File: src/rtl/fifo_uart_tx.sv
// fifo_uart_tx: pops bytes from an upstream FIFO and sends each as an 8N1 UART frame.
// fifo_rd is the only combinational output; tx, busy and tx_done decode registered state.
module fifo_uart_tx #(
  parameter int unsigned CLKS_PER_BIT = 16,
  parameter int unsigned DATA_W       = 8
) (
  input  logic              clk,
  input  logic              rst,
  input  logic              en,
  input  logic              fifo_empty,
  input  logic [DATA_W-1:0] fifo_dout,
  output logic              fifo_rd,
  output logic              tx,
  output logic              busy,
  output logic              tx_done
);

  localparam int unsigned BAUD_W = (CLKS_PER_BIT > 1) ? $clog2(CLKS_PER_BIT) : 1;
  localparam int unsigned BIT_W  = (DATA_W > 1) ? $clog2(DATA_W) : 1;
  localparam logic [BAUD_W-1:0] BAUD_LAST = BAUD_W'(CLKS_PER_BIT - 1);
  localparam logic [BIT_W-1:0]  BIT_LAST  = BIT_W'(DATA_W - 1);

  typedef enum logic [2:0] {
    IDLE  = 3'd0,
    FETCH = 3'd1,
    START = 3'd2,
    DATA  = 3'd3,
    STOP  = 3'd4
  } state_t;

  state_t            state;
  state_t            state_next;
  logic [BAUD_W-1:0] baud_cnt;
  logic [BIT_W-1:0]  bit_cnt;
  logic [DATA_W-1:0] shift;
  logic              baud_end;

  // Last cycle of the current UART bit period.
  assign baud_end = (baud_cnt == BAUD_LAST);

  // State register.
  always_ff @(posedge clk) begin
    if (rst) begin
      state <= IDLE;
    end else begin
      state <= state_next;
    end
  end

  // Next-state logic; the FIFO flags are only looked at while idle.
  always_comb begin
    state_next = state;
    case (state)
      IDLE:    if (en && !fifo_empty) state_next = FETCH;
      FETCH:   state_next = START;
      START:   if (baud_end) state_next = DATA;
      DATA:    if (baud_end && (bit_cnt == BIT_LAST)) state_next = STOP;
      STOP:    if (baud_end) state_next = IDLE;
      default: state_next = IDLE;
    endcase
  end

  // Output decode from the registered state, plus the Mealy pop request in IDLE.
  always_comb begin
    fifo_rd = 1'b0;
    tx      = 1'b1;
    busy    = 1'b1;
    tx_done = 1'b0;
    case (state)
      IDLE: begin
        busy    = 1'b0;
        fifo_rd = en & ~fifo_empty;
      end
      START:   tx = 1'b0;
      DATA:    tx = shift[0];
      STOP:    tx_done = baud_end;
      default: ;
    endcase
  end

  // Baud counter, bit counter and shift register; byte is captured as FETCH closes.
  always_ff @(posedge clk) begin
    if (rst) begin
      baud_cnt <= '0;
      bit_cnt  <= '0;
      shift    <= '0;
    end else begin
      case (state)
        FETCH: begin
          shift    <= fifo_dout;
          baud_cnt <= '0;
          bit_cnt  <= '0;
        end
        START, STOP: begin
          baud_cnt <= baud_end ? '0 : baud_cnt + BAUD_W'(1);
        end
        DATA: begin
          baud_cnt <= baud_end ? '0 : baud_cnt + BAUD_W'(1);
          if (baud_end) begin
            shift   <= {1'b0, shift[DATA_W-1:1]};
            bit_cnt <= bit_cnt + BIT_W'(1);
          end
        end
        default: begin
          baud_cnt <= '0;
        end
      endcase
    end
  end

endmodule

File: config.mk
export PLATFORM = ihp-sg13g2
export DESIGN_NAME = fifo_uart_tx
export DESIGN_NICKNAME = d
export VERILOG_FILES = /design/src/rtl/fifo_uart_tx.sv
export SDC_FILE = /design/constraint.sdc
export NUM_CORES = 1
export LEC_CHECK = 0
export BUFFER_PORTS_ARGS = -buffer_cell sg13g2_buf_2
export CAP_MARGIN = 20
export CORE_AREA = 18 18 81 84
export CTS_CLUSTER_SIZE = 6
export DETAILED_ROUTE_END_ITERATION = 10
export DIE_AREA = 0 0 99 102
export PLACE_DENSITY_LB_ADDON = 0.3
export SYNTH_ARGS = -nofsm -noshare
export SYNTH_HDL_FRONTEND = slang
export SYNTH_SLANG_ARGS = --single-unit
File: constraint.sdc
create_clock -name clk -period 1.15 [get_ports clk]
set_input_delay 0.23 -clock clk [delete_from_list [all_inputs] [get_ports clk]]
set_output_delay 0.23 -clock clk [all_outputs]
set_load 0.1 [all_outputs]
# --- After elaboration in Yosys (flattened, before gate mapping) ---
# Cells that the tools add are included.
op_classes:
  add_sub_neg: 2
  eq_ne: 11
  n_mux: 13
  bitwise: 3
  n_reduce_logical: 9
ops:
  columns: ["op", "count"]
  rows:
  - ["$pmux 8 s2", 1]
  - ["$mux 3", 5]
  - ["$pmux 3 s5", 1]
  - ["$ne 2x2->1 const B", 5]
  - ["$mux 8", 1]
  - ["$eq 3x2->1 const B", 2]
  - ["$eq 3x3->1 const B", 2]
  - ["$pmux 3 s2", 1]
  - ["$reduce_or 3->1", 2]
  - ["$add 4x1->4 const B", 1]
  - ["$eq 4x4->1 const B", 1]
  - ["$reduce_and 4->1", 1]
  - ["$add 3x1->3 const B", 1]
  - ["$eq 3x1->1 const B", 1]
  - ["$logic_not 3->1", 1]
  - ["$mux 1", 3]
  - ["$logic_and 1x1->1", 2]
  - ["$not 1->1", 2]
  - ["$pmux 1 s2", 1]
  - ["$reduce_and 2->1", 1]
  - ["$reduce_bool 2->1", 1]
  - ["$and 1x1->1", 1]
  - ["$logic_not 1->1", 1]
word_totals:
  regBits: 18
  out_inout_bits: 4
  wordCells: 42

# --- Depth between registers and ports, before layout ---
# Gate-level depths: netlist of run 1.
logic_depth:
  word_depth: 4
  depth_mapped: 5
  mapped_depth_nobuf: 4

# --- Least setup slack after synthesis of run 1 ---
# No wires, ideal clock.
synth_path:
  kind: "reg2reg"
  start: "reg state[1]"
  end: "reg state[0]"
  setup_time_ps: 125
  t_arrival_ps: 2277
  required_time_ps: 1025
  setup_slack_ps: -1252
  stages_incl_launch_ff: 5
  path_buffers: 0
  cell_sequence: "dfrbpq_1 -> nor2_2 -> nand2b_1 -> nor3_1 -> a21o_1"
synth_between:
  elab_chain_len: 3
synth_lines:
  columns: ["item", "line", "source"]
  rows:
  - ["from (decl)", "31", "state_t state;"]
  - ["from (signal assigned)", "46", "state <= state_next;"]
  - ["$eq 3x2->1 (tied with other cells)", "53", "case (state)"]
  - ["$ne 2x2->1 (no source line)", null, null]
  - ["$reduce_and 4->1 (no source line)", null, null]
# Parallel ways exist; a longest one is shown, timed or not.
# A chain may end at the register's enable or synchronous reset.

# --- Worst setup path after layout of run 1 ---
layout_path:
  start: "reg state[0]"
  end: "out fifo_rd"
layout_between:
  elab_chain_len: 2
layout_lines:
  columns: ["item", "line", "source"]
  rows:
  - ["$logic_not 3->1", "69", "case (state)"]
  - ["$mux 1", "69", null]
  - ["to (decl)", "12", "output logic fifo_rd,"]
# Every way passes these cells.

==> metrics, run 1 <==
worst reg2reg startpoint baud_cnt[1]; slowest cell delay on critical path 0.20 ns; Sequential cell area 893 µm²; min cycle time layout 1.10 ns; flops & latches, synth 18; Mapped Cells 106; fill count 232; Worst Reg-to-Reg Cells 6; CP arrival 0.87 ns; Slew Limit Fails 0; Mapped Area 1750 µm²; total I/O pin count 16; ant diodes 0; # Max-Cap Violations 0; NumNets Final 167; mux contribution to synthesized area 7.24%; R2R setup slack 0.07 ns; post-route ant nets 0; Die W 99 µm; internal power 1.01 mW; RSZ-0062 raised after global routing yes; Clock Skew 0.0106 ns; P_sw 0.226 mW; drt wl/cell 19.4 µm; Critical Path RT 0.92 ns; Comb pwr share 9.7%; Residual DRC 0; Post-DP Area 2080 µm²; count of final setup violators 0; Synth Warn # 1; clock buffers created by TritonCTS 5; Min-Delay Endpoint state[2]; maximum root-to-sink buffer count 2; worst-path fanout max 4; clock latency on the worst-skew pair 0.19 ns; fraction of layout cells with a size suffix above 1 23.9%; Avg Vias per Cell 5.43; CP cell instances nor2_2 > nand2b_1 > nor3_2 > buf_8; pin count of the biggest net entering global routing 9; Clk pwr share 19.3%; Routed WL 3010 µm; Die ar. 10100 µm²; status complete, no violations; area of the core 4010 µm²; GPL Wtd Cong 0.451; Area growth, synth to finish 28.3%; final hold viol count 0; largest family of logic cells by synthesized area simple AND/OR/NAND/NOR gates; Sequential Power Share 71.0%; Critical Path Start Type flop; 1st-iter DRT viols 61; Fmax 0.911 GHz; Total GRT Usage 4.60%; # hold bufs at CTS 0; Final Cycle Share 95.5%; n_taps 0; hold depth 2; hpwl dp 2220 µm; H-Tree Depth 2; syn avg cell area 16.6 µm²; Simple-Gate Fraction of Synth Area 23.4%; register area share after synthesis 50.3%; end of the worst register-to-register path bit_cnt[2]; GRT overflow 0; post-synthesis xor/xnor area fraction 2.48%; Hold Crit Start rst; crit end category primary output; Worst Tran Pin Value 0.200 ns; post-layout util 56.2%; max_slew headroom 92.0%; pwr/cell area 548 nW/µm²; most common cell after layout, fill and taps aside nor2_1; Worst path slowest cell dfrbpq_2; root buf cell buf_2; compound-gate portion of the synthesized area 13.0%; Die H 102 µm; initial core utilization 43.8%; worst min path class in -> reg; first-pass GRT wire length 5040 µm; IO Port Bufs 15; Leak 120 nW; drt pass-1 iters 4; Synth cell types 27; max-fanout violation count 0; CTS clk-pin slew, worst paths 0.06 ns; Final Instance Area 2250 µm²; routed via count 841; vias in the first global route 849; Max VDD drop 3.66 mV; area of the multi-input gates 826 µm²; Row Count 17; CTS sink cnt 18; path type of the worst setup path reg -> out; CTS tree done; initial antenna violation count 0; most frequent cells in the layout nor2_1 (23), buf_2 (19), tiehi (18); switch share 18.4%
## how the worst max path moves through the flow
stage,start,end,slack (ns),depth (start not counted)
2_1_floorplan,state[0],state[0],-0.66,4
5_1_grt,state[1],fifo_rd,-0.01,4
4_1_cts,state[1],fifo_rd,-0.0009,4
3_3_place_gp,state[0],fifo_rd,0.14,4
6_report,state[0],fifo_rd,0.05,4
3_5_place_dp,baud_cnt[1],bit_cnt[2],0.12,5
## metrics by stage
stage                TNS [ns]  worst slack (ns)  hold slack (ns)  cells  power (mW)
CTS                 -0.000893         -0.000893            0.190    146        1.23
floorplan               -1.19            -0.663            0.282    123       0.963
global route          -0.0102           -0.0102            0.173    155        1.28
global placement            0             0.138            0.298    139       0.992
detailed placement          0             0.124            0.303    139       0.994
finish                      0            0.0519            0.201    155        1.23
## cell type report
class	instances	share of cell area (%)
multi-input cells	80	36.7
flip-flops and latches	18	39.6
clock buffers	5	2.01
inverters	3	0.725
tie cells	18	5.80
repair buffers	29	14.7
clock inverters	2	0.483
## registers in the layout, summed over array words and instances, names as in the netlist
signal	count
state	3
shift	8
bit_cnt	3
baud_cnt	4
## timing repair
item	in CTS	in global routing
pin swaps	1	1
endpoints found under the setup margin	3	4
resized for setup	6	7
setup buffers	0	9
hold endpoints to repair	0	0
## power by group through the flow
stage	Clock, mW	Combinational, mW	Sequential (mW)
6_report	0.238	0.120	0.876
5_1_grt	0.275	0.131	0.874
4_1_cts	0.247	0.108	0.877
3_5_place_dp	0	0.101	0.893
3_3_place_gp	0	0.0997	0.892
2_1_floorplan	0	0.0735	0.889
## cells in the mapped netlist (all sizes together)
library cell | count | area [µm²]
nand4 | 2 | 21.8
xnor2 | 1 | 14.5
inv | 3 | 16.3
nand3 | 3 | 27.2
or4 | 1 | 14.5
and4 | 1 | 14.5
nand2b | 3 | 32.7
nor2b | 3 | 27.2
a21oi | 5 | 56.2
nand3b | 1 | 12.7
xor2 | 2 | 29.0
o21ai | 11 | 99.8
nor4 | 1 | 10.9
tiehi | 1 | 7.26
buf | 4 | 39.9
a21o | 4 | 50.8
nor3 | 3 | 27.2
a22oi | 2 | 21.7
nand2 | 5 | 36.3
mux2 | 7 | 127
nor2 | 25 | 185
dfrbpq | 18 | 882
## metal layers
metal	vias up	routed length, µm	global-route usage, %
Metal1	455	-	-
Metal2	376	1680	11.9
Metal3	10	1260	6.87
Metal4	0	68	0.0940
Metal5	-	0	0
## cells by family (layout without fill, tap and decap cells)
family | count (synthesis) | count (layout)
muxes | 7 | 7
AOI/OAI and AO/OA | 22 | 22
and+or+nand+nor | 48 | 48
other | 1 | 18
buffers and inverters | 7 | 39
xor gates and xnor gates | 3 | 3
DFF | 18 | 18
## critical path: cells and delay by family (launching register included)
kind	cells	cell delay [ns]
flops	1	0.20
simple gates	3	0.34
buf+inv	1	0.14
(Power assumes the default switching activity.)
==> run 2, diff against run 1 <==
HOLD_SLACK_MARGIN = 0.12   (was unset)
SETUP_SLACK_MARGIN = 0.4   (was unset)
==> run 2 against run 1 <==
Compared with the run above: the flow now finishes with violations (negative setup slack); final area rose by 20%; via count rose by 23%; final cell count rose by 21%; register-to-register slack got worse by 0.06 ns; worst setup slack got worse by 0.059 ns; sequential share of layout area fell by 6.5 points; sequential power barely moved; non-clock buffer count rose by 33.
==> metrics, run 2 (synthesis gave the netlist of run 1 again) <==
ant diodes 0; largest registers shift x8, baud_cnt x4; fraction of layout cells with a size suffix above 1 36.7%; Die ar. 10100 µm²; failing checks negative setup slack; Critical Path Start Type flop; first-pass GRT wire length 6730 µm; # Max-Cap Violations 0; # hold bufs at CTS 0; status finished, violations left; initial core utilization 43.8%; IO Port Bufs 15; min cycle time layout 1.16 ns; Area growth, synth to finish 53.7%; post-route ant nets 0; pin count of the biggest net entering global routing 9; root buf cell buf_2; Critical Path RT 0.92 ns; worst min path class in -> reg; Top reg by flops shift; CTS sink cnt 18; clock buffers created by TritonCTS 5; H-Tree Depth 2; crit end category primary output; CP arrival 0.93 ns; most frequent cells in the layout buf_1 (29), buf_2 (24), tiehi (18); n_taps 0; Row Count 17; Metal4 WL post-DR 384 µm; max_slew headroom 92.6%; hold_ws 0.166 ns; NumNets Final 200; RSZ-0062 raised after global routing yes; path type of the worst setup path reg -> out; worst-path fanout max 4; Place WS 0.156 ns; Final Power 1.28 mW; vias in the first global route 1023; area of the core 4010 µm²; Final Instance Area 2700 µm²; most common cell after layout, fill and taps aside buf_1; CTS clk-pin slew, worst paths 0.06 ns; GPL Wtd Cong 0.451; count of final setup violators 1; Slew Limit Fails 0; Final Cycle Share 101%; drt wl/cell 22.8 µm; drt pass-1 iters 4; hpwl dp 2340 µm; Metal2 wire length 2320 µm; Post-DP Area 2090 µm²; Avg Vias per Cell 5.49; max-fanout violation count 0; GRT overflow 0; Die H 102 µm; clock latency on the worst-skew pair 0.20 ns; Leak 103 nW; CTS tree done; Die W 99 µm; max FFs per register 8; maximum root-to-sink buffer count 2; Clock Skew 0.00677 ns; total I/O pin count 16; Residual DRC 0; 1st-iter DRT viols 132; Worst Tran Pin Value 0.185 ns; Metal3 WL 1580 µm; Routed WL 4290 µm; fill count 185; Fmax 0.864 GHz; Total GRT Usage 6.32%; setup ws final -0.00684 ns; final hold viol count 0; initial antenna violation count 0; final setup TNS -0.00684 ns; routed via count 1032; pwr/cell area 476 nW/µm²; Max VDD drop 3.23 mV
[run 2: cell count changes in the layout (fill, tap and decap cells not counted), moves of 5 or more]
cell and change:
buf_1 +19, nor2_1 -12, nor2_2 +12, buf_8 +10
buf_2 +5
[run 2: final timing paths]
kind	startpoint	end	slack (ns)	cells after the start
hold / removal	rst	shift[7]	0.17	2
hold reg to reg	shift[7]	shift[7]	0.33	2
setup / recovery	state[1]	fifo_rd	-0.007	4
setup reg to reg	state[1]	state[0]	0.01	9
[run 2: what timing repair did]
item / CTS / global route
setup buffers: 35 / 5
pin swaps: 16 / 9
resized for setup: 28 / 12
cloned: 0 / 0
hold endpoints to repair: 0 / 0
setup endpoints to repair: 22 / 22
[run 2: per-layer routing]
metal   GRT usage [%]  part of all wire [%]
Metal2           17.4                    54
Metal3           8.44                    37
Metal4          0.423                   9.0
Metal5              0                     0
[run 2: worst max-delay path, stage by stage, from the launching register on]
cell and delay [ns]:
dfrbpq_2 0.21, nor2_2 0.10, nand2b_1 0.11, nor3_2 0.16
buf_8 0.15
[run 2: cell type report]
class / instances / area, µm² / share of cell area, %
repair buffers: 62 / 704 / 26.1
clock inverters: 2 / 10.9 / 0.404
flip-flops and latches: 18 / 894 / 33.2
clock buffers: 5 / 45.4 / 1.68
tie cells: 18 / 131 / 4.85
inverters: 3 / 18.1 / 0.673
multi-input cells: 80 / 893 / 33.1
[run 2: stage by stage]
| step | std cells | util, % |
|---|---|---|
| finish | 188 | 67.2 |
| CTS | 183 | 64.6 |
| detailed placement | 141 | 52.1 |
| global placement | 141 | 52.1 |
| floorplan | 123 | - |
| global route | 188 | 67.2 |
[run 2: where the power goes]
part	internal, mW	switching [mW]
clock network	0.0917	0.150
logic	0.0738	0.0919
registers	0.868	0.00765
total	1.03	0.250
==> run 3, diff against run 2 <==
BUFFER_PORTS_ARGS = -buffer_cell sg13g2_buf_4   (was -buffer_cell sg13g2_buf_2)
==> run 3 against run 2 <==
Compared with the run above: worst hold slack better by 0.012 ns; the flow now finishes without violations; largest cell class is now multi-input gates; count of clock-buffer cells in the layout up 1; register-to-register slack better by 0.11 ns; critical endpoint is now tx_done; first-iteration DRC count shrank 34%; maximum frequency is 12% higher.
==> metrics, run 3 (synthesis gave the netlist of run 1 again) <==
status complete, no violations; pin count of the biggest net entering global routing 9; Clock Skew 0.00869 ns; GRT overflow 0; Critical Path RT 0.92 ns; crit end category primary output; Slew Limit Fails 0; most frequent cells in the layout buf_1 (19), tiehi (18), buf_2 (16); final setup TNS 0 ns; Worst Setup EP tx_done; count of final setup violators 0; Area growth, synth to finish 46.0%; maximum root-to-sink buffer count 2; Leak 108 nW; CP arrival 0.80 ns; RSZ-0062 raised after global routing yes; Place WS 0.174 ns; R2R setup slack 0.12 ns; worst-path fanout max 2; pwr/cell area 494 nW/µm²; area of the core 4010 µm²; Row Count 17; Worst Reg-to-Reg Cells 7; clock latency on the worst-skew pair 0.19 ns; Worst Tran Pin Value 0.163 ns; Fmax 0.969 GHz; max FFs per register 8; IO Port Bufs 15; Metal2 wire length 1890 µm; CTS sink cnt 18; worst min path class in -> reg; routed via count 922; max-fanout violation count 0; total I/O pin count 16; post-layout util 63.9%; path type of the worst setup path reg -> out; Top reg by flops shift; 1st-iter DRT viols 87; Total GRT Usage 4.90%; final hold viol count 0; max_slew headroom 93.5%; Avg Vias per Cell 5.30; initial core utilization 43.8%; NumNets Final 185; initial antenna violation count 0; Critical Path Start Type flop; drt pass-1 iters 4; hold_ws 0.178 ns; hpwl dp 2320 µm; Metal4 WL post-DR 102 µm; H-Tree Depth 2; ant diodes 0; Metal3 WL 1300 µm; setup ws final 0.118 ns; min cycle time layout 1.03 ns; CTS tree done; drt wl/cell 18.9 µm; root buf cell buf_2; Routed WL 3300 µm; largest registers shift x8, baud_cnt x4; Max VDD drop 4.58 mV; Critical Path Source state[0]; fraction of layout cells with a size suffix above 1 39.7%; post-route ant nets 0; worst reg2reg startpoint baud_cnt[3]; Final Power 1.27 mW; Residual DRC 0; vias in the first global route 912; most common cell after layout, fill and taps aside buf_1; GPL Wtd Cong 0.451; Final Cycle Share 89.8%; CTS clk-pin slew, worst paths 0.06 ns; # Max-Cap Violations 0; first-pass GRT wire length 5280 µm; Die W 99 µm; end of the worst register-to-register path bit_cnt[2]; n_taps 0; Die ar. 10100 µm²; clock buffers created by TritonCTS 5; Die H 102 µm
-- run 3: where the power goes --
group	internal, mW	total, mW	switching [mW]
clock network	0.101	0.239	0.138
logic	0.0700	0.151	0.0811
registers	0.869	0.876	0.00740
total	1.04	1.27	0.226
-- run 3: routing by layer --
layer   up-vias  track usage (%)  share of wire (%)
Metal2      412             13.1                 57
Metal1      494                -                  -
Metal5        -                0                  0
Metal3       16             7.13                 40
Metal4        0                0                3.1
-- run 3: worst min-delay path by stage --
stage | cells past startpoint | to | slack, ns | startpoint
after floorplan | 1 | baud_cnt[0] | 0.27 | baud_cnt[0]
after global placement | 1 | baud_cnt[0] | 0.28 | baud_cnt[0]
after detailed placement | 1 | baud_cnt[0] | 0.28 | baud_cnt[0]
after CTS | 2 | shift[7] | 0.17 | rst
after global routing | 2 | shift[7] | 0.15 | rst
final | 2 | shift[7] | 0.18 | rst
-- run 3: through the flow --
step | std cells | area, µm²
floorplan | 123 | 1940
global placement | 141 | 2150
detailed placement | 141 | 2150
CTS | 168 | 2470
finish | 174 | 2560
global route | 174 | 2560
-- run 3: critical path, cell delays in order (launching register included) --
cell and delay (ns):
dfrbpq_2 0.20, nor2_2 0.07, buf_2 0.09, nand2_2 0.06
nor2_2 0.07, buf_8 0.12
-- run 3: final cells by class --
cell class | instances | area [µm²]
Clock buffer | 6 | 52.6
Clock inverter | 2 | 10.9
Fill cell | 202 | 1450
Inverter | 3 | 18.1
Multi-Input combinational cell | 80 | 898
Sequential cell | 18 | 896
Tie cell | 18 | 131
Timing Repair Buffer | 47 | 555
-- run 3: timing repair --
item	4_1_cts	5_1_grt
endpoints found under the setup margin	22	22
hold buffers	0	0
cloned	0	0
resized for setup	20	14
pin swaps	6	13
setup buffers	19	6
